===== config.mk =====
export PLATFORM = asap7
export DESIGN_NAME = keypad_emulator_flat
export DESIGN_NICKNAME = d
export VERILOG_FILES = /design/src/rtl/keypad_pkg.sv /design/src/rtl/keypad_emulator_if.sv /design/src/rtl/keypad_lfsr8.sv /design/src/rtl/keypad_emulator.sv /design/src/flat_wrapper.sv
export SDC_FILE = /design/constraint.sdc
export NUM_CORES = 1
export LEC_CHECK = 0
export ABC_CLOCK_PERIOD_IN_PS = 436
export BUFFER_PORTS_ARGS = -buffer_cell BUFx2_ASAP7_75t_R
export CORE_ASPECT_RATIO = 1.1
export CORE_MARGIN = 1.5
export CORE_UTILIZATION = 25
export CORNER = TC
export CTS_CLUSTER_SIZE = 16
export DETAILED_ROUTE_END_ITERATION = 7
export GPL_TIMING_DRIVEN = 0
export PLACE_DENSITY = 0.5
export SLEW_MARGIN = 30
export SYNTH_ARGS = -nofsm -noshare
export SYNTH_HDL_FRONTEND = slang
export SYNTH_SLANG_ARGS = --single-unit
export TNS_END_PERCENT = 1

===== constraint.sdc =====
# times in ps, capacitances in fF
create_clock -name ph1 -period 436 [get_ports ph1]
set_input_delay 65.4 -clock ph1 [delete_from_list [all_inputs] [get_ports ph1]]
set_output_delay 65.4 -clock ph1 [all_outputs]
set_load 1 [all_outputs]

===== src/rtl/keypad_pkg.sv =====
// Shared types and constants for the 4x4 keypad emulator: FSM states,
// key-code field helpers and the chatter LFSR seed/taps.
package keypad_pkg;

   typedef enum logic [2:0] {
      IDLE,
      BOUNCE_IN,
      HOLD,
      BOUNCE_OUT,
      GAP
   } emu_state_t;

   localparam logic [7:0] LFSR_SEED = 8'hA5;
   // Taps 8,6,5,4 expressed as register bit positions 7,5,4,3
   localparam logic [7:0] LFSR_TAPS = 8'b1011_1000;

   function automatic logic [1:0] key_col(input logic [3:0] key);
      return key[3:2];
   endfunction

   function automatic logic [1:0] key_row(input logic [3:0] key);
      return key[1:0];
   endfunction

endpackage


===== src/rtl/keypad_emulator_if.sv =====
// Press-command channel from the test controller to the keypad emulator.
interface keypad_cmd_if #(
   parameter int CNT_W = 8
);
   logic             cmd_valid;
   logic             cmd_ready;
   logic [3:0]       cmd_key;
   logic [CNT_W-1:0] cmd_hold;
   logic             cmd_bounce;

   modport master (output cmd_valid, cmd_key, cmd_hold, cmd_bounce, input cmd_ready);
   modport slave  (input cmd_valid, cmd_key, cmd_hold, cmd_bounce, output cmd_ready);
endinterface


===== src/rtl/keypad_lfsr8.sv =====
// Free-running 8-bit Fibonacci LFSR; its low bit drives contact chatter.
module keypad_lfsr8
   import keypad_pkg::*;
#(
   parameter logic [7:0] SEED = LFSR_SEED
) (
   input  logic ph1,
   input  logic reset,
   output logic lsb
);

   logic [7:0] q;

   always_ff @(posedge ph1 or posedge reset) begin
      if (reset) q <= SEED;
      else       q <= {q[6:0], ^(q & LFSR_TAPS)};
   end

   assign lsb = q[0];

endmodule


===== src/rtl/keypad_emulator.sv =====
// Responder end of a 4x4 column-drive/row-sense keypad: closes one key on
// command, with optional chatter, a hold counted in column strobes, and a gap.
module keypad_emulator
   import keypad_pkg::*;
#(
   parameter int HOLD_SCANS    = 4,
   parameter int BOUNCE_CYCLES = 8,
   parameter int GAP_CYCLES    = 16,
   parameter int CNT_W         = 8
) (
   input  logic             ph1,
   input  logic             reset,
   input  logic [3:0]       cols,
   output logic [3:0]       rows,
   keypad_cmd_if.slave      cmd,
   output logic             busy,
   output logic             done,
   output logic [CNT_W-1:0] strobes_seen
);

   localparam logic [CNT_W-1:0] HOLD_DEF    = CNT_W'(HOLD_SCANS);
   localparam logic [CNT_W-1:0] BOUNCE_LOAD = CNT_W'(BOUNCE_CYCLES - 1);
   localparam logic [CNT_W-1:0] GAP_LOAD    = CNT_W'(GAP_CYCLES - 1);

   emu_state_t       state, state_nxt;
   logic [CNT_W-1:0] cnt, cnt_nxt;
   logic [CNT_W-1:0] strobes_nxt;
   logic [CNT_W-1:0] hold_target;
   logic [3:0]       key;
   logic [3:0]       cols_prev;
   logic [1:0]       kcol;
   logic [1:0]       krow;
   logic             bounce_en;
   logic             contact;
   logic             accept;
   logic             strobe;
   logic             done_nxt;
   logic             chatter;

   function automatic logic [CNT_W-1:0] sat_inc(input logic [CNT_W-1:0] v);
      return (v == '1) ? v : v + CNT_W'(1);
   endfunction

   keypad_lfsr8 #(.SEED(LFSR_SEED)) u_lfsr (
      .ph1   (ph1),
      .reset (reset),
      .lsb   (chatter)
   );

   assign kcol          = key_col(key);
   assign krow          = key_row(key);
   assign cmd.cmd_ready = (state == IDLE);
   assign busy          = (state != IDLE);
   assign accept        = cmd.cmd_valid & cmd.cmd_ready;
   assign strobe        = cols[kcol] & ~cols_prev[kcol];

   // Row sense is purely combinational so the scanner sees the contact in the same cycle it drives a column
   always_comb begin
      rows       = '0;
      rows[krow] = contact & cols[kcol];
   end

   always_comb begin
      state_nxt   = state;
      cnt_nxt     = cnt;
      strobes_nxt = strobes_seen;
      contact     = 1'b0;
      done_nxt    = 1'b0;
      unique case (state)
         IDLE: begin
            if (accept) begin
               strobes_nxt = '0;
               if (cmd.cmd_bounce) begin
                  state_nxt = BOUNCE_IN;
                  cnt_nxt   = BOUNCE_LOAD;
               end else begin
                  state_nxt = HOLD;
               end
            end
         end
         BOUNCE_IN: begin
            contact = chatter;
            if (cnt == '0) state_nxt = HOLD;
            else           cnt_nxt   = cnt - CNT_W'(1);
         end
         HOLD: begin
            contact = 1'b1;
            if (strobe) begin
               strobes_nxt = sat_inc(strobes_seen);
               if (strobes_nxt == hold_target) begin
                  if (bounce_en) begin
                     state_nxt = BOUNCE_OUT;
                     cnt_nxt   = BOUNCE_LOAD;
                  end else begin
                     state_nxt = GAP;
                     cnt_nxt   = GAP_LOAD;
                  end
               end
            end
         end
         BOUNCE_OUT: begin
            contact = chatter;
            if (cnt == '0) begin
               state_nxt = GAP;
               cnt_nxt   = GAP_LOAD;
            end else begin
               cnt_nxt = cnt - CNT_W'(1);
            end
         end
         GAP: begin
            if (cnt == '0) begin
               state_nxt = IDLE;
               done_nxt  = 1'b1;
            end else begin
               cnt_nxt = cnt - CNT_W'(1);
            end
         end
         default: state_nxt = IDLE;
      endcase
   end

   always_ff @(posedge ph1 or posedge reset) begin
      if (reset) begin
         state        <= IDLE;
         cnt          <= '0;
         strobes_seen <= '0;
         key          <= '0;
         hold_target  <= HOLD_DEF;
         bounce_en    <= 1'b0;
         cols_prev    <= '0;
         done         <= 1'b0;
      end else begin
         state        <= state_nxt;
         cnt          <= cnt_nxt;
         strobes_seen <= strobes_nxt;
         cols_prev    <= cols;
         done         <= done_nxt;
         if (accept) begin
            key         <= cmd.cmd_key;
            hold_target <= (cmd.cmd_hold == '0) ? HOLD_DEF : cmd.cmd_hold;
            bounce_en   <= cmd.cmd_bounce;
         end
      end
   end

endmodule


===== src/flat_wrapper.sv =====
// flat-port wrapper written by rule: the top's interface ports become plain ports
module keypad_emulator_flat import keypad_pkg::*;
#(
   parameter int HOLD_SCANS    = 4,
   parameter int BOUNCE_CYCLES = 8,
   parameter int GAP_CYCLES    = 16,
   parameter int CNT_W         = 8
)
  (ph1, reset, cols, rows, busy, done, strobes_seen, cmd_cmd_valid, cmd_cmd_key, cmd_cmd_hold, cmd_cmd_bounce, cmd_cmd_ready);
  keypad_cmd_if #(.CNT_W(CNT_W)) cmd_i ();
  input  logic ph1;
  input  logic reset;
  input  logic [3:0] cols;
  output logic [3:0] rows;
  output logic busy;
  output logic done;
  output logic [CNT_W-1:0] strobes_seen;
  input wire logic [$bits(cmd_i.cmd_valid)-1:0] cmd_cmd_valid;
  input wire logic [$bits(cmd_i.cmd_key)-1:0] cmd_cmd_key;
  input wire logic [$bits(cmd_i.cmd_hold)-1:0] cmd_cmd_hold;
  input wire logic [$bits(cmd_i.cmd_bounce)-1:0] cmd_cmd_bounce;
  output wire logic [$bits(cmd_i.cmd_ready)-1:0] cmd_cmd_ready;
  assign cmd_i.cmd_valid = cmd_cmd_valid;
  assign cmd_i.cmd_key = cmd_cmd_key;
  assign cmd_i.cmd_hold = cmd_cmd_hold;
  assign cmd_i.cmd_bounce = cmd_cmd_bounce;
  assign cmd_cmd_ready = cmd_i.cmd_ready;
  keypad_emulator #(.HOLD_SCANS(HOLD_SCANS), .BOUNCE_CYCLES(BOUNCE_CYCLES), .GAP_CYCLES(GAP_CYCLES), .CNT_W(CNT_W)) u_core (.ph1(ph1), .reset(reset), .cols(cols), .rows(rows), .cmd(cmd_i), .busy(busy), .done(done), .strobes_seen(strobes_seen));
endmodule

* After elaboration in Yosys (flattened, before gate mapping) *
Cells that the tools add are included.

word-level totals
  bits of input ports = 20
  register bits after elaboration = 45

operators by class
  order comparisons = 3
  bitwise logic cells = 5
  $add $sub $neg = 2
  eq/ne operators = 14
  reduce and logical (&&, ||, !) cells = 13
  muxes and demuxes = 31

operators with widths
  cell                 number
  $mux 8               10
  $pmux 8 s4           1
  $mux 3               7
  $logic_not 8->1      2
  $pmux 8 s2           1
  $pmux 3 s5           1
  $reduce_and 6->1     2
  $ne 2x1->1 const B   5
  $add 8x1->8 const B  1
  $eq 8x8->1           1
  $eq 8x8->1 const B   1
  $reduce_xor 8->1     1
  $sub 8x1->8 const B  1
  $eq 3x2->1 const B   2
  $lt 2x3->1 const B   2
  $ne 2x2->1 const B   3
  $mux 1               5
  $and 4x4->4          1
  $bmux 1 s2           2
  $mux 4               1
  $reduce_bool 4->1    1
  $reduce_or 2->1      2
  $and 1x1->1          3
  $eq 3x1->1 const B   1
  11 further kinds     11

* Depth between registers and ports, before layout *
Gate-level depths: netlist of run 1.

  word-level depth = 6
  depth in mapped cells = 10
  gate-level depth less buffers = 7

* Modules after synthesis *
Synthesis of run 1 repeated with hierarchy kept, for this count alone.

unflattened totals
  cells, all modules = 298
  area, all modules = 42.792 um^2

by module, submodules not included
  module           instances  cells each  area each (um^2)  sequential area each (um^2)
  keypad_emulator  1          278         38.841            14.026
  keypad_lfsr8     1          20          3.951             3.033

* Worst setup path before layout of run 1 *
OpenSTA, ideal clock, no wires.

  kind = register to register
  start point = register u_core.strobes_seen[2]
  end point = register u_core.cnt[1]
  required time = 417.2 ps
  stages on the path, launching flop included = 10
  buffers on the path = 2
  arrival = 344.3 ps
  library setup time = 18.8 ps
  path slack = 73.0 ps
  cells stage by stage = DFFASRHQNx1 OR4x1 BUFx6f OR3x1 AOI221x1 AND5x1 AND5x2 OA211x2 BUFx6f OA22x2

on the way
  longest elaborated chain between the ends = 5

ends and longest elaborated chain
  item                                       line                    text
  start: declaration                         keypad_emulator.sv:18   output logic [CNT_W-1:0] strobes_seen
  start signal: assignment                   keypad_emulator.sv:135  strobes_seen <= strobes_nxt;
  $add 8x1->8 or $eq 8x8->1 (tied branches)  keypad_emulator.sv:41   return (v == '1) ? v : v + CNT_W'(1);
  $mux 8 *                                   keypad_emulator.sv:41
  $eq 8x8->1 *                               keypad_emulator.sv:90   if (strobes_nxt == hold_target) begin
  $ne 2x1->1 (no line) *                     -
  $reduce_and 6->1 (no line) *               -
  end signal: assignment                     keypad_emulator.sv:134  cnt <= cnt_nxt;
  end: declaration                           keypad_emulator.sv:26   logic [CNT_W-1:0] cnt, cnt_nxt;

Mark *: on every way between the ends. The rest lies on a longest branch, timed or not.
A chain may end at the register's enable or synchronous reset.

* Final worst setup path of run 1 *
Ends and elaborated chain as after synthesis.

==> impl_summary.txt, run 1 <==
----------------------------------------------------
[Global route]
  Wire length of the first global-routing pass ... 1330 um
  Global-route congestion overflow total ... 0
  Most utilized layer in the global route result ... M2
  Via count of the first global-routing pass ... 2646
  Global-route M3 utilization ... 0.08595
  M4 demand-to-capacity share in global routing ... 0.01233
  Maximum number of pins on one net before global-route repair ... 20
  M2 Track Usage GR ... 0.09345
  Combined global-route utilization of all metal layers ... 0.04256

[STA]
  Number of slew-limit violations in the final report ... 0
  Setup repair after global routing missed its margin ... false
  Total negative slack ... 0 ps
  Worst hold slack ... 11.77 ps
  Final setup fails ... 0
  Worst clock skew ... 4.142 ps
  Least-Margin Pin Slew ... 88.24 ps
  Worst slew margin ... 0.7242
  Share of the cycle needed by the critical path after routing ... 0.8938
  Clock period minus final worst setup slack ... 389.7 ps
  Final-report hold violation count ... 0
  Achievable clock frequency ... 2566 MHz

[Drt]
  WL final ... 819 um
  Number of search-and-repair iterations in the first detailed-routing pass ... 3
  Number of vias in the routed layout ... 2777
  ANT nets after route ... 0
  Length of routed M3 wiring ... 405 um
  Wire length per cell after detailed routing ... 1.784 um
  Via count normalized by instance count ... 6.050
  M4 routed wirelength ... 47 um
  Number of remaining DRC errors ... 0
  DRC marker count from the first detailed-route iteration ... 40
  WL M2 ... 337 um

[Clock network]
  H-tree levels ... 2
  Count of hold buffers inserted by post-cts repair ... 0
  CTS tree ... built
  Clock-pin transition on the worst setup and hold timing paths ... 29 ps
  Number of buffers created by CTS ... 5
  Count of clock tree sinks ... 45
  Skew-Pair Late Insertion Delay ... 59 ps
  Deepest clock path buffer count ... 2
  CTS-repair resized insts ... 0
  Root Buffer ... BUFx4_ASAP7_75t_R
  Number of post-CTS setup repair buffers ... 0

[Placement]
  Routability Congestion ... 0.5411
  Number of buffer cells added on primary ports ... 34
  HPWL reported at the end of detailed placement ... 629.6 um

[Setup path]
  Critical path arrival ... 432 ps
  Worst setup SP type ... register
  Max Fanout on Critical Path ... 10
  Cell depth of the worst flop-to-flop path ... 9
  Critical path capture point type ... register
  Setup crit end ... u_core.cnt[1]
  Worst-case register-to-register setup slack ... 46 ps
  Worst setup path class ... reg -> reg
  Worst reg2reg path endpoint ... u_core.cnt[1]
  Required time reported for the critical path endpoint ... 478 ps
  Launching element of the worst setup path ... u_core.strobes_seen[2]
  Critical register-to-register path startpoint ... u_core.strobes_seen[2]

[Yosys]
  Synth cell types ... 38
  Share of synthesized registers carrying an async set or reset ... 1.000
  Avg Synthesized Cell Area ... 0.1424 sq um
  Count of warnings emitted by yosys ... 1
  Mapped Cells ... 273
  Cell area after synthesis ... 38.87 sq um
  Number of synthesized register bits ... 45
  Share of synthesized area occupied by flip-flops and latches ... 0.4389
  Synth Flop Type ... DFFASRHQNx1_ASAP7_75t_R

[Floorplan]
  Die Span Y ... 16.08 um
  Horizontal die dimension ... 14.89 um
  Core region area ... 150.1 sq um
  I/O pin count ... 35
  Starting utilization of the core area ... 0.2590
  Die area ... 239.4 sq um
  Row cnt ... 47

[Power and ir drop]
  Leakage component of the power ... 0.03169 uW
  Largest voltage drop on the vdd net ... 2607 uV
  Pwr/cell area ... 13510 nW/um^2

[Layout]
  Most used cells in the layout excluding fill and tap cells ... BUFx2_ASAP7_75t_R (45), DFFASRHQNx1_ASAP7_75t_R (45), TIEHIx1_ASAP7_75t_R (45), INVx1_ASAP7_75t_R (36), OA21x2_ASAP7_75t_R (29)
  Fill cell total of the finished layout ... 760
  Final net count ... 384
  Share of layout cells above drive strength 1 ... 0.3479
  Total inserted antenna cells ... 0
  Synth-to-Final Area Change ... 22.36%

[Status]
  Result of the run ... finished, final reports clean

[Run]
  Count of max-cap constraint violations ... 0

[Worst hold path]
  Worst min-delay path class ... in -> async

----------------------------------------------------
[sequential cells by signal, indices dropped and copies added (netlist names), 3 cells and up]
name,count
u_core.cols_prev,4
u_core.cnt,8
u_core.key,4
u_core.strobes_seen,8
u_core.state,3
u_core.hold_target,8
u_core.u_lfsr.q,8
[power by group]
part	total [uW]	switching, uW	internal, uW
Clock	69.0	44.5	24.5
Sequential	198	36.9	161
Combinational	376	189	187
Total	643	271	372
[how the worst min path moves through the flow]
stage	endpoint	from	slack (ps)	depth (start not counted)
4_1_cts	u_core.cols_prev[2]	cols[2]	0.8	1
2_1_floorplan	u_core.u_lfsr.q[2]	u_core.u_lfsr.q[1]	47	1
3_3_place_gp	u_core.u_lfsr.q[7]	u_core.u_lfsr.q[6]	48	1
3_5_place_dp	u_core.u_lfsr.q[3]	u_core.u_lfsr.q[2]	48	1
5_1_grt	u_core.u_lfsr.q[6]	reset	9	2
6_report	u_core.u_lfsr.q[6]	reset	12	2
[area by class of cell]
class                           count  area [sq um]  share of cell area
Buffer                             13         1.239             0.02606
Clock buffer                        5        0.5103             0.01073
Clock inverter                      3        0.2624            0.005518
Inverter                           37         1.633             0.03433
Multi-Input combinational cell    177         18.91              0.3976
Sequential cell                    45         17.06              0.3587
Tap cell                           94         2.741             0.05763
Tie cell                           45         1.968             0.04139
Timing Repair Buffer               40         3.237             0.06806
[routing by layer]
metal / vias to the layer above / share of wire
M7: - / 0
M6: 0 / 0
M5: 0 / 0.034
M4: 22 / 0.057
M3: 92 / 0.49
M2: 1572 / 0.41
M1: 1091 / -
[cells in the mapped netlist (all sizes together), types with 4 or more instances]
cell,number,area share
DFFASRHQN,45,0.44
AND2,12,0.027
AND4,12,0.032
NAND2,15,0.034
OR2,6,0.014
OR4,6,0.016
AOI21,9,0.027
AO211,4,0.024
NOR2,4,0.0090
OR3,5,0.011
AND3,14,0.032
OAI21,8,0.024
AO21,27,0.062
BUF,13,0.032
INV,37,0.042
OA21,29,0.076
[cells by family after synthesis]
logic type,Yosys count,synth area share
flops,45,0.4389
buf+inv,50,0.07352
xor+xnor,4,0.01650
other cells,1,0.001125
simple gates,79,0.1947
compound gates,94,0.2753
[worst max-delay path, cell delays in order (launching register included)]
cell and delay (ps):
DFFASRHQNx1_ASAP7_75t_R 86, OR4x1_ASAP7_75t_R 48, BUFx6f_ASAP7_75t_R 24, OR3x1_ASAP7_75t_R 33
AOI221x1_ASAP7_75t_R 18, AND5x1_ASAP7_75t_R 43, AND5x2_ASAP7_75t_R 43, OA211x2_ASAP7_75t_R 31
BUFx6f_ASAP7_75t_R 21, OA22x2_ASAP7_75t_R 23
[stage by stage]
step	worst slack [ps]	std cells	util	power, uW	area [sq um]
after floorplan	72.95	317	-	518.6	40.79
after global placement	50.92	445	0.3066	575.1	46.01
after detailed placement	54.10	447	0.3098	578.7	46.50
after CTS	46.79	455	0.3150	647.8	47.27
after global routing	37.87	459	0.3169	674.4	47.56
final	46.30	459	0.3169	642.6	47.56
(Power assumes the default switching activity.)
==> inputs of run 2 (changes only) <==
GPL_TIMING_DRIVEN = default   (was 0)
==> run 2 against run 1 <==
Net effect:
- global-route usage shrank 0.15 points
- combinational power fell by 6.6%
- wire length is 0.24% lower
- maximum frequency increased by 0.23%
- sequential power up 5%
- die area did not move
- critical path depth fell by 2
- first-iteration DRC count rose by 90%
- cell area is 2.5% lower
- worst setup slack improved by 0.90 ps
==> impl_summary.txt, run 2 (synthesis results as in run 1) <==
----------------------------------------------------
[Placement]
  Number of buffer cells added on primary ports ... 34 (unchanged)
  HPWL reported at the end of detailed placement ... 618.5 um (was 629.6 um)
  Routability Congestion ... 0.5407 (was 0.5411)

[Setup path]
  Buf+Inv Stages, Crit Path ... 0 (was 2)
  Critical register-to-register path startpoint ... u_core.strobes_seen[3] (was u_core.strobes_seen[2])
  Critical path capture point type ... register (unchanged)
  Setup crit end ... u_core.cnt[2] (was u_core.cnt[1])
  Cell depth of the worst flop-to-flop path ... 7 (was 9)
  Required time reported for the critical path endpoint ... 479 ps (was 478 ps)
  Worst-case register-to-register setup slack ... 47 ps (was 46 ps)
  Worst setup path class ... reg -> reg (unchanged)
  Worst stage delay on the critical path ... 79 ps (was 86 ps)
  Max Fanout on Critical Path ... 10 (unchanged)
  Launching element of the worst setup path ... u_core.strobes_seen[3] (was u_core.strobes_seen[2])
  Worst setup SP type ... register (unchanged)
  Worst path cell trace ... OR4x1, OR3x1, AOI221x1, AND5x1, AND5x2, OA211x2, OA21x2 (was OR4x1, BUFx6f, OR3x1, AOI221x1, AND5x1, AND5x2, OA211x2, BUFx6f, OA22x2)
  Cell at the slowest stage of the critical path ... DFFASRHQNx1_ASAP7_75t_R (unchanged)
  Worst reg2reg path endpoint ... u_core.cnt[2] (was u_core.cnt[1])
  Top cell family by delay on the critical path ... simple AND/OR/NAND/NOR gates (unchanged)
  Worst path depth ... 7 (was 9)
  Critical path arrival ... 432 ps (about the same)

[STA]
  Clock period minus final worst setup slack ... 388.8 ps (was 389.7 ps)
  Final setup fails ... 0 (unchanged)
  Number of slew-limit violations in the final report ... 0 (unchanged)
  Setup repair after global routing missed its margin ... false (unchanged)
  Worst clock skew ... 4.696 ps (was 4.142 ps)
  Worst hold slack ... 4.983 ps (was 11.77 ps)
  Share of the cycle needed by the critical path after routing ... 0.8917 (was 0.8938)
  Total negative slack ... 0 ps (unchanged)
  Final-report hold violation count ... 0 (unchanged)
  Least-Margin Pin Slew ... 129.0 ps (was 88.24 ps)
  Achievable clock frequency ... 2572 MHz (was 2566 MHz)
  Worst slew margin ... 0.5967 (was 0.7242)

[Run]
  Count of max-cap constraint violations ... 0 (unchanged)

[Clock network]
  Deepest clock path buffer count ... 2 (unchanged)
  Root Buffer ... BUFx4_ASAP7_75t_R (unchanged)
  Skew-Pair Late Insertion Delay ... 59 ps (about the same)
  CTS tree ... built (unchanged)
  Clock-pin transition on the worst setup and hold timing paths ... 29 ps (about the same)
  Number of buffers created by CTS ... 5 (unchanged)
  CTS-repair resized insts ... 0 (unchanged)
  Count of clock tree sinks ... 45 (unchanged)
  H-tree levels ... 2 (unchanged)

[Status]
  Result of the run ... finished, final reports clean (unchanged)

[Global route]
  Combined global-route utilization of all metal layers ... 0.04110 (was 0.04256)
  Maximum number of pins on one net before global-route repair ... 26 (was 20)
  Global-route congestion overflow total ... 0 (unchanged)
  Wire length of the first global-routing pass ... 1301 um (was 1330 um)
  Via count of the first global-routing pass ... 2573 (was 2646)

[Worst hold path]
  Worst min-delay path class ... in -> reg (was in -> async)

[Drt]
  DRC marker count from the first detailed-route iteration ... 76 (was 40)
  Number of remaining DRC errors ... 0 (unchanged)
  Via count normalized by instance count ... 6.344 (was 6.050)
  WL final ... 817 um (was 819 um)
  Wire length per cell after detailed routing ... 1.824 um (was 1.784 um)
  Number of vias in the routed layout ... 2842 (was 2777)
  WL M2 ... 324 um (was 337 um)
  Number of search-and-repair iterations in the first detailed-routing pass ... 2 (was 3)
  Length of routed M3 wiring ... 401 um (was 405 um)
  ANT nets after route ... 0 (unchanged)
  M4 routed wirelength ... 60 um (was 47 um)

[Floorplan]
  Starting utilization of the core area ... 0.2590 (unchanged)
  Row cnt ... 47 (unchanged)
  Horizontal die dimension ... 14.89 um (unchanged)
  Core region area ... 150.1 sq um (unchanged)
  Die area ... 239.4 sq um (unchanged)
  Die Span Y ... 16.08 um (unchanged)
  I/O pin count ... 35 (unchanged)

[Layout]
  Fill cell total of the finished layout ... 716 (was 760)
  Final net count ... 373 (was 384)
  Share of layout cells above drive strength 1 ... 0.3277 (was 0.3479)
  Total inserted antenna cells ... 0 (unchanged)
  Most used cells in the layout excluding fill and tap cells ... DFFASRHQNx1_ASAP7_75t_R (45), TIEHIx1_ASAP7_75t_R (45), INVx1_ASAP7_75t_R (36), BUFx2_ASAP7_75t_R (36), OA21x2_ASAP7_75t_R (29) (was BUFx2_ASAP7_75t_R (45), DFFASRHQNx1_ASAP7_75t_R (45), TIEHIx1_ASAP7_75t_R (45), INVx1_ASAP7_75t_R (36), OA21x2_ASAP7_75t_R (29))
  Core occupancy in the finished layout ... 0.3090 (was 0.3169)
  Synth-to-Final Area Change ... 19.32% (was 22.36%)

[Power and ir drop]
  Overall power of the completed layout ... 637.0 uW (was 642.6 uW)
  Leakage component of the power ... 0.02992 uW (was 0.03169 uW)
  Pwr/cell area ... 13740 nW/um^2 (was 13510 nW/um^2)
  Largest voltage drop on the vdd net ... 2938 uV (was 2607 uV)

----------------------------------------------------
==> run 2: metal layers <==
metal | global-route usage | share of wire | vias to the layer above
M7 | 0 | 0 | -
M6 | 0 | 0 | 0
M5 | 0.01450 | 0.038 | 0
M4 | 0.01411 | 0.073 | 26
M3 | 0.08246 | 0.49 | 145
M2 | 0.08868 | 0.40 | 1602
M1 | - | - | 1069
==> run 2: stage by stage <==
step           cell area [sq um]  setup slack [ps]  instances
2_1_floorplan              40.79             72.95        317
3_3_place_gp               45.31             58.53        438
3_5_place_dp               45.31             53.13        438
4_1_cts                    46.23             47.30        446
5_1_grt                    46.38             37.52        448
6_report                   46.38             47.20        448
==> run 2: worst min path at each step <==
| stage | start | to | slack, ps | depth (start not counted) |
|---|---|---|---|---|
| 6_report | cols[1] | u_core.cols_prev[1] | 5 | 1 |
| 5_1_grt | cols[1] | u_core.cols_prev[1] | 0.9 | 1 |
| 4_1_cts | cols[2] | u_core.cols_prev[2] | 2 | 1 |
| 3_5_place_dp | u_core.u_lfsr.q[2] | u_core.u_lfsr.q[3] | 47 | 1 |
| 3_3_place_gp | u_core.u_lfsr.q[6] | u_core.u_lfsr.q[7] | 47 | 1 |
| 2_1_floorplan | u_core.u_lfsr.q[1] | u_core.u_lfsr.q[2] | 47 | 1 |
==> run 2: where the power goes <==
group / total [uW] / switching (uW) / internal (uW)
Sequential: 208 / 47.7 / 161
Clock: 78.0 / 44.7 / 33.3
Combinational: 351 / 176 / 175
Total: 637 / 268 / 369
==> run 2: area by class of cell <==
cell class / count / area [sq um] / share of cell area
Clock buffer: 6 / 0.7144 / 0.01540
Clock inverter: 2 / 0.2041 / 0.004401
Inverter: 37 / 1.633 / 0.03521
Multi-Input combinational cell: 177 / 18.91 / 0.4077
Sequential cell: 45 / 17.06 / 0.3678
Tap cell: 94 / 2.741 / 0.05910
Tie cell: 45 / 1.968 / 0.04244
Timing Repair Buffer: 42 / 3.149 / 0.06790
==> run 2: what timing repair did <==
action,in CTS,in global routing
endpoints found under the hold margin,0,2
setup buffers,0,0
hold buffers,0,2
==> inputs of run 3 (changes only) <==
BUFFER_PORTS_ARGS = default   (was -buffer_cell BUFx2_ASAP7_75t_R)
DONT_BUFFER_PORTS = 1   (was default)
PLACE_DENSITY = 0.48   (was 0.5)
==> run 3 against run 2 <==
Net effect:
- combinational power decreased by 1%
- clock skew is 0.52 ps lower
- clock power shrank 6.8%
- cell area fell by 2.7%
- non-clock buffer count is 24 lower
- worst hold slack improved by 0.93 ps
- flip-flop and latch count did not move
- sequential share of layout area up 1.0 points
- cell count down 5.4%
- wire length grew 0.98%
- maximum frequency rose by 0.44%
- highest routed layer unchanged
==> impl_summary.txt, run 3 (synthesis results as in run 1) <==
----------------------------------------------------
[Status]
  Result of the run ... finished, final reports clean (unchanged)

[STA]
  Worst slew margin ... 0.5925 (was 0.5967)
  Share of the cycle needed by the critical path after routing ... 0.8878 (was 0.8917)
  Number of slew-limit violations in the final report ... 0 (unchanged)
  Worst clock skew ... 4.174 ps (was 4.696 ps)
  Total negative slack ... 0 ps (unchanged)
  Achievable clock frequency ... 2583 MHz (was 2572 MHz)
  Final-report hold violation count ... 0 (unchanged)
  Final setup fails ... 0 (unchanged)
  Setup repair after global routing missed its margin ... false (unchanged)
  Least-Margin Pin Slew ... 130.4 ps (was 129.0 ps)
  Clock period minus final worst setup slack ... 387.1 ps (was 388.8 ps)

[Global route]
  Maximum number of pins on one net before global-route repair ... 46 (was 26)
  Combined global-route utilization of all metal layers ... 0.04185 (was 0.04110)
  Global-route congestion overflow total ... 0 (unchanged)
  Wire length of the first global-routing pass ... 1299 um (was 1301 um)
  Via count of the first global-routing pass ... 2467 (was 2573)

[Drt]
  WL M2 ... 346 um (was 324 um)
  Number of vias in the routed layout ... 2734 (was 2842)
  Via count normalized by instance count ... 6.448 (was 6.344)
  M4 routed wirelength ... 68 um (was 60 um)
  Number of remaining DRC errors ... 0 (unchanged)
  ANT nets after route ... 0 (unchanged)
  Wire length per cell after detailed routing ... 1.946 um (was 1.824 um)
  DRC marker count from the first detailed-route iteration ... 48 (was 76)
  Length of routed M3 wiring ... 374 um (was 401 um)
  WL final ... 825 um (was 817 um)
  Number of search-and-repair iterations in the first detailed-routing pass ... 4 (was 2)

[Clock network]
  Clock-pin transition on the worst setup and hold timing paths ... 30 ps (was 29 ps)
  Number of buffers created by CTS ... 5 (unchanged)
  Count of hold buffers inserted by post-cts repair ... 8 (was 0)
  Deepest clock path buffer count ... 2 (unchanged)
  CTS-repair resized insts ... 0 (unchanged)
  Skew-Pair Late Insertion Delay ... 60 ps (was 59 ps)
  Root Buffer ... BUFx4_ASAP7_75t_R (unchanged)
  Count of clock tree sinks ... 45 (unchanged)
  H-tree levels ... 2 (unchanged)
  CTS tree ... built (unchanged)
  Number of post-CTS setup repair buffers ... 0 (unchanged)

[Setup path]
  Worst reg2reg path endpoint ... u_core.cnt[0] (was u_core.cnt[2])
  Launching element of the worst setup path ... u_core.strobes_seen[3] (unchanged)
  Worst-case register-to-register setup slack ... 49 ps (was 47 ps)
  Worst setup SP type ... register (unchanged)
  Worst setup path class ... reg -> reg (unchanged)
  Cell depth of the worst flop-to-flop path ... 7 (unchanged)
  Critical path arrival ... 431 ps (was 432 ps)
  Max Fanout on Critical Path ... 10 (unchanged)
  Required time reported for the critical path endpoint ... 480 ps (was 479 ps)
  Setup crit end ... u_core.cnt[0] (was u_core.cnt[2])
  Critical register-to-register path startpoint ... u_core.strobes_seen[3] (unchanged)
  Critical path capture point type ... register (unchanged)

[Run]
  Count of max-cap constraint violations ... 0 (unchanged)

[Worst hold path]
  Worst min-delay path class ... in -> async (was in -> reg)

[Power and ir drop]
  Leakage component of the power ... 0.02832 uW (was 0.02992 uW)
  Cell internal pwr ... 353.1 uW (was 369.0 uW)
  Sequential cell fraction of total power ... 0.326 (was 0.327)
  Largest voltage drop on the vdd net ... 2466 uV (was 2938 uV)
  Pwr/cell area ... 13770 nW/um^2 (was 13740 nW/um^2)
  Clk network pwr share ... 0.117 (was 0.122)
  Switching Fraction ... 0.4319 (was 0.4208)
  Switching power ... 268.5 uW (was 268.0 uW)
  Gate power share ... 0.557 (was 0.551)

[Layout]
  Total inserted antenna cells ... 0 (unchanged)
  Most used cells in the layout excluding fill and tap cells ... DFFASRHQNx1_ASAP7_75t_R (45), TIEHIx1_ASAP7_75t_R (45), INVx1_ASAP7_75t_R (36), OA21x2_ASAP7_75t_R (29), AO21x1_ASAP7_75t_R (25) (was DFFASRHQNx1_ASAP7_75t_R (45), TIEHIx1_ASAP7_75t_R (45), INVx1_ASAP7_75t_R (36), BUFx2_ASAP7_75t_R (36), OA21x2_ASAP7_75t_R (29))
  Synth-to-Final Area Change ... 16.13% (was 19.32%)
  Register Area ... 17.06 sq um (unchanged)
  Share of layout cells above drive strength 1 ... 0.2788 (was 0.3277)
  Cell area after layout ... 45.14 sq um (was 46.38 sq um)
  Fill cell total of the finished layout ... 703 (was 716)
  Final net count ... 349 (was 373)
  Area of the multi-input gates ... 18.91 sq um (unchanged)

[Floorplan]
  I/O pin count ... 35 (unchanged)
  Horizontal die dimension ... 14.89 um (unchanged)
  Die area ... 239.4 sq um (unchanged)
  Core region area ... 150.1 sq um (unchanged)
  Row cnt ... 47 (unchanged)
  Die Span Y ... 16.08 um (unchanged)
  Starting utilization of the core area ... 0.2590 (unchanged)

[Placement]
  Routability Congestion ... 0.5502 (was 0.5407)
  Number of buffer cells added on primary ports ... 0 (was 34)
  HPWL reported at the end of detailed placement ... 610.3 um (was 618.5 um)
  Standard cell area after detailed placement ... 42.92 sq um (was 45.31 sq um)

----------------------------------------------------
run 3: worst min path at each step:
stage          depth (start not counted)                 end          startpoint  slack [ps]
2_1_floorplan                          1  u_core.u_lfsr.q[2]  u_core.u_lfsr.q[1]          47
3_3_place_gp                           1  u_core.u_lfsr.q[7]  u_core.u_lfsr.q[6]          47
3_5_place_dp                           1  u_core.u_lfsr.q[3]  u_core.u_lfsr.q[2]          48
4_1_cts                                1       u_core.key[3]      cmd_cmd_key[3]           5
5_1_grt                                2  u_core.u_lfsr.q[6]               reset           2
6_report                               2  u_core.u_lfsr.q[4]               reset           6
run 3: worst max-delay path, stage by stage, from the launching register on:
cell and delay, ps:
DFFASRHQNx1_ASAP7_75t_R 79, OR4x1_ASAP7_75t_R 73, OR3x1_ASAP7_75t_R 45, AOI221x1_ASAP7_75t_R 17
AND5x1_ASAP7_75t_R 43, AND5x2_ASAP7_75t_R 42, OA211x2_ASAP7_75t_R 42, AO21x2_ASAP7_75t_R 27
run 3: final cells by class:
class	count	share of cell area
tap	94	0.06072
inverter	37	0.03618
timing repair buffer	18	0.03973
clock buffer	5	0.01130
tie	45	0.04360
clock inverter	3	0.01163
multi-input combinational	177	0.4189
sequential	45	0.3779
run 3: metrics by stage:
step | worst slack [ps] | utilization | std cells | hold slack, ps | total power, uW
2_1_floorplan | 72.95 | - | 317 | 46.63 | 518.6
3_3_place_gp | 59.24 | 0.2860 | 405 | 47.05 | 548.7
3_5_place_dp | 53.95 | 0.2860 | 405 | 47.91 | 549.7
4_1_cts | 49.76 | 0.2968 | 421 | 4.535 | 622.9
5_1_grt | 38.50 | 0.3008 | 424 | 1.643 | 649.2
6_report | 48.92 | 0.3008 | 424 | 5.916 | 621.7
run 3: routing by layer:
metal	up-vias	GRT usage	part of all wire
M7	-	0	0
M2	1564	0.09737	0.42
M4	22	0.01670	0.082
M6	0	0	0
M1	1021	-	-
M5	0	0.01618	0.042
M3	127	0.07512	0.45
run 3: power groups by stage:
stage	Clock (uW)	Sequential (uW)	Combinational [uW]
floorplan	0	196	323
global placement	0	207	342
detailed placement	0	207	343
CTS	74.8	203	345
global route	78.2	207	364
finish	72.7	203	346
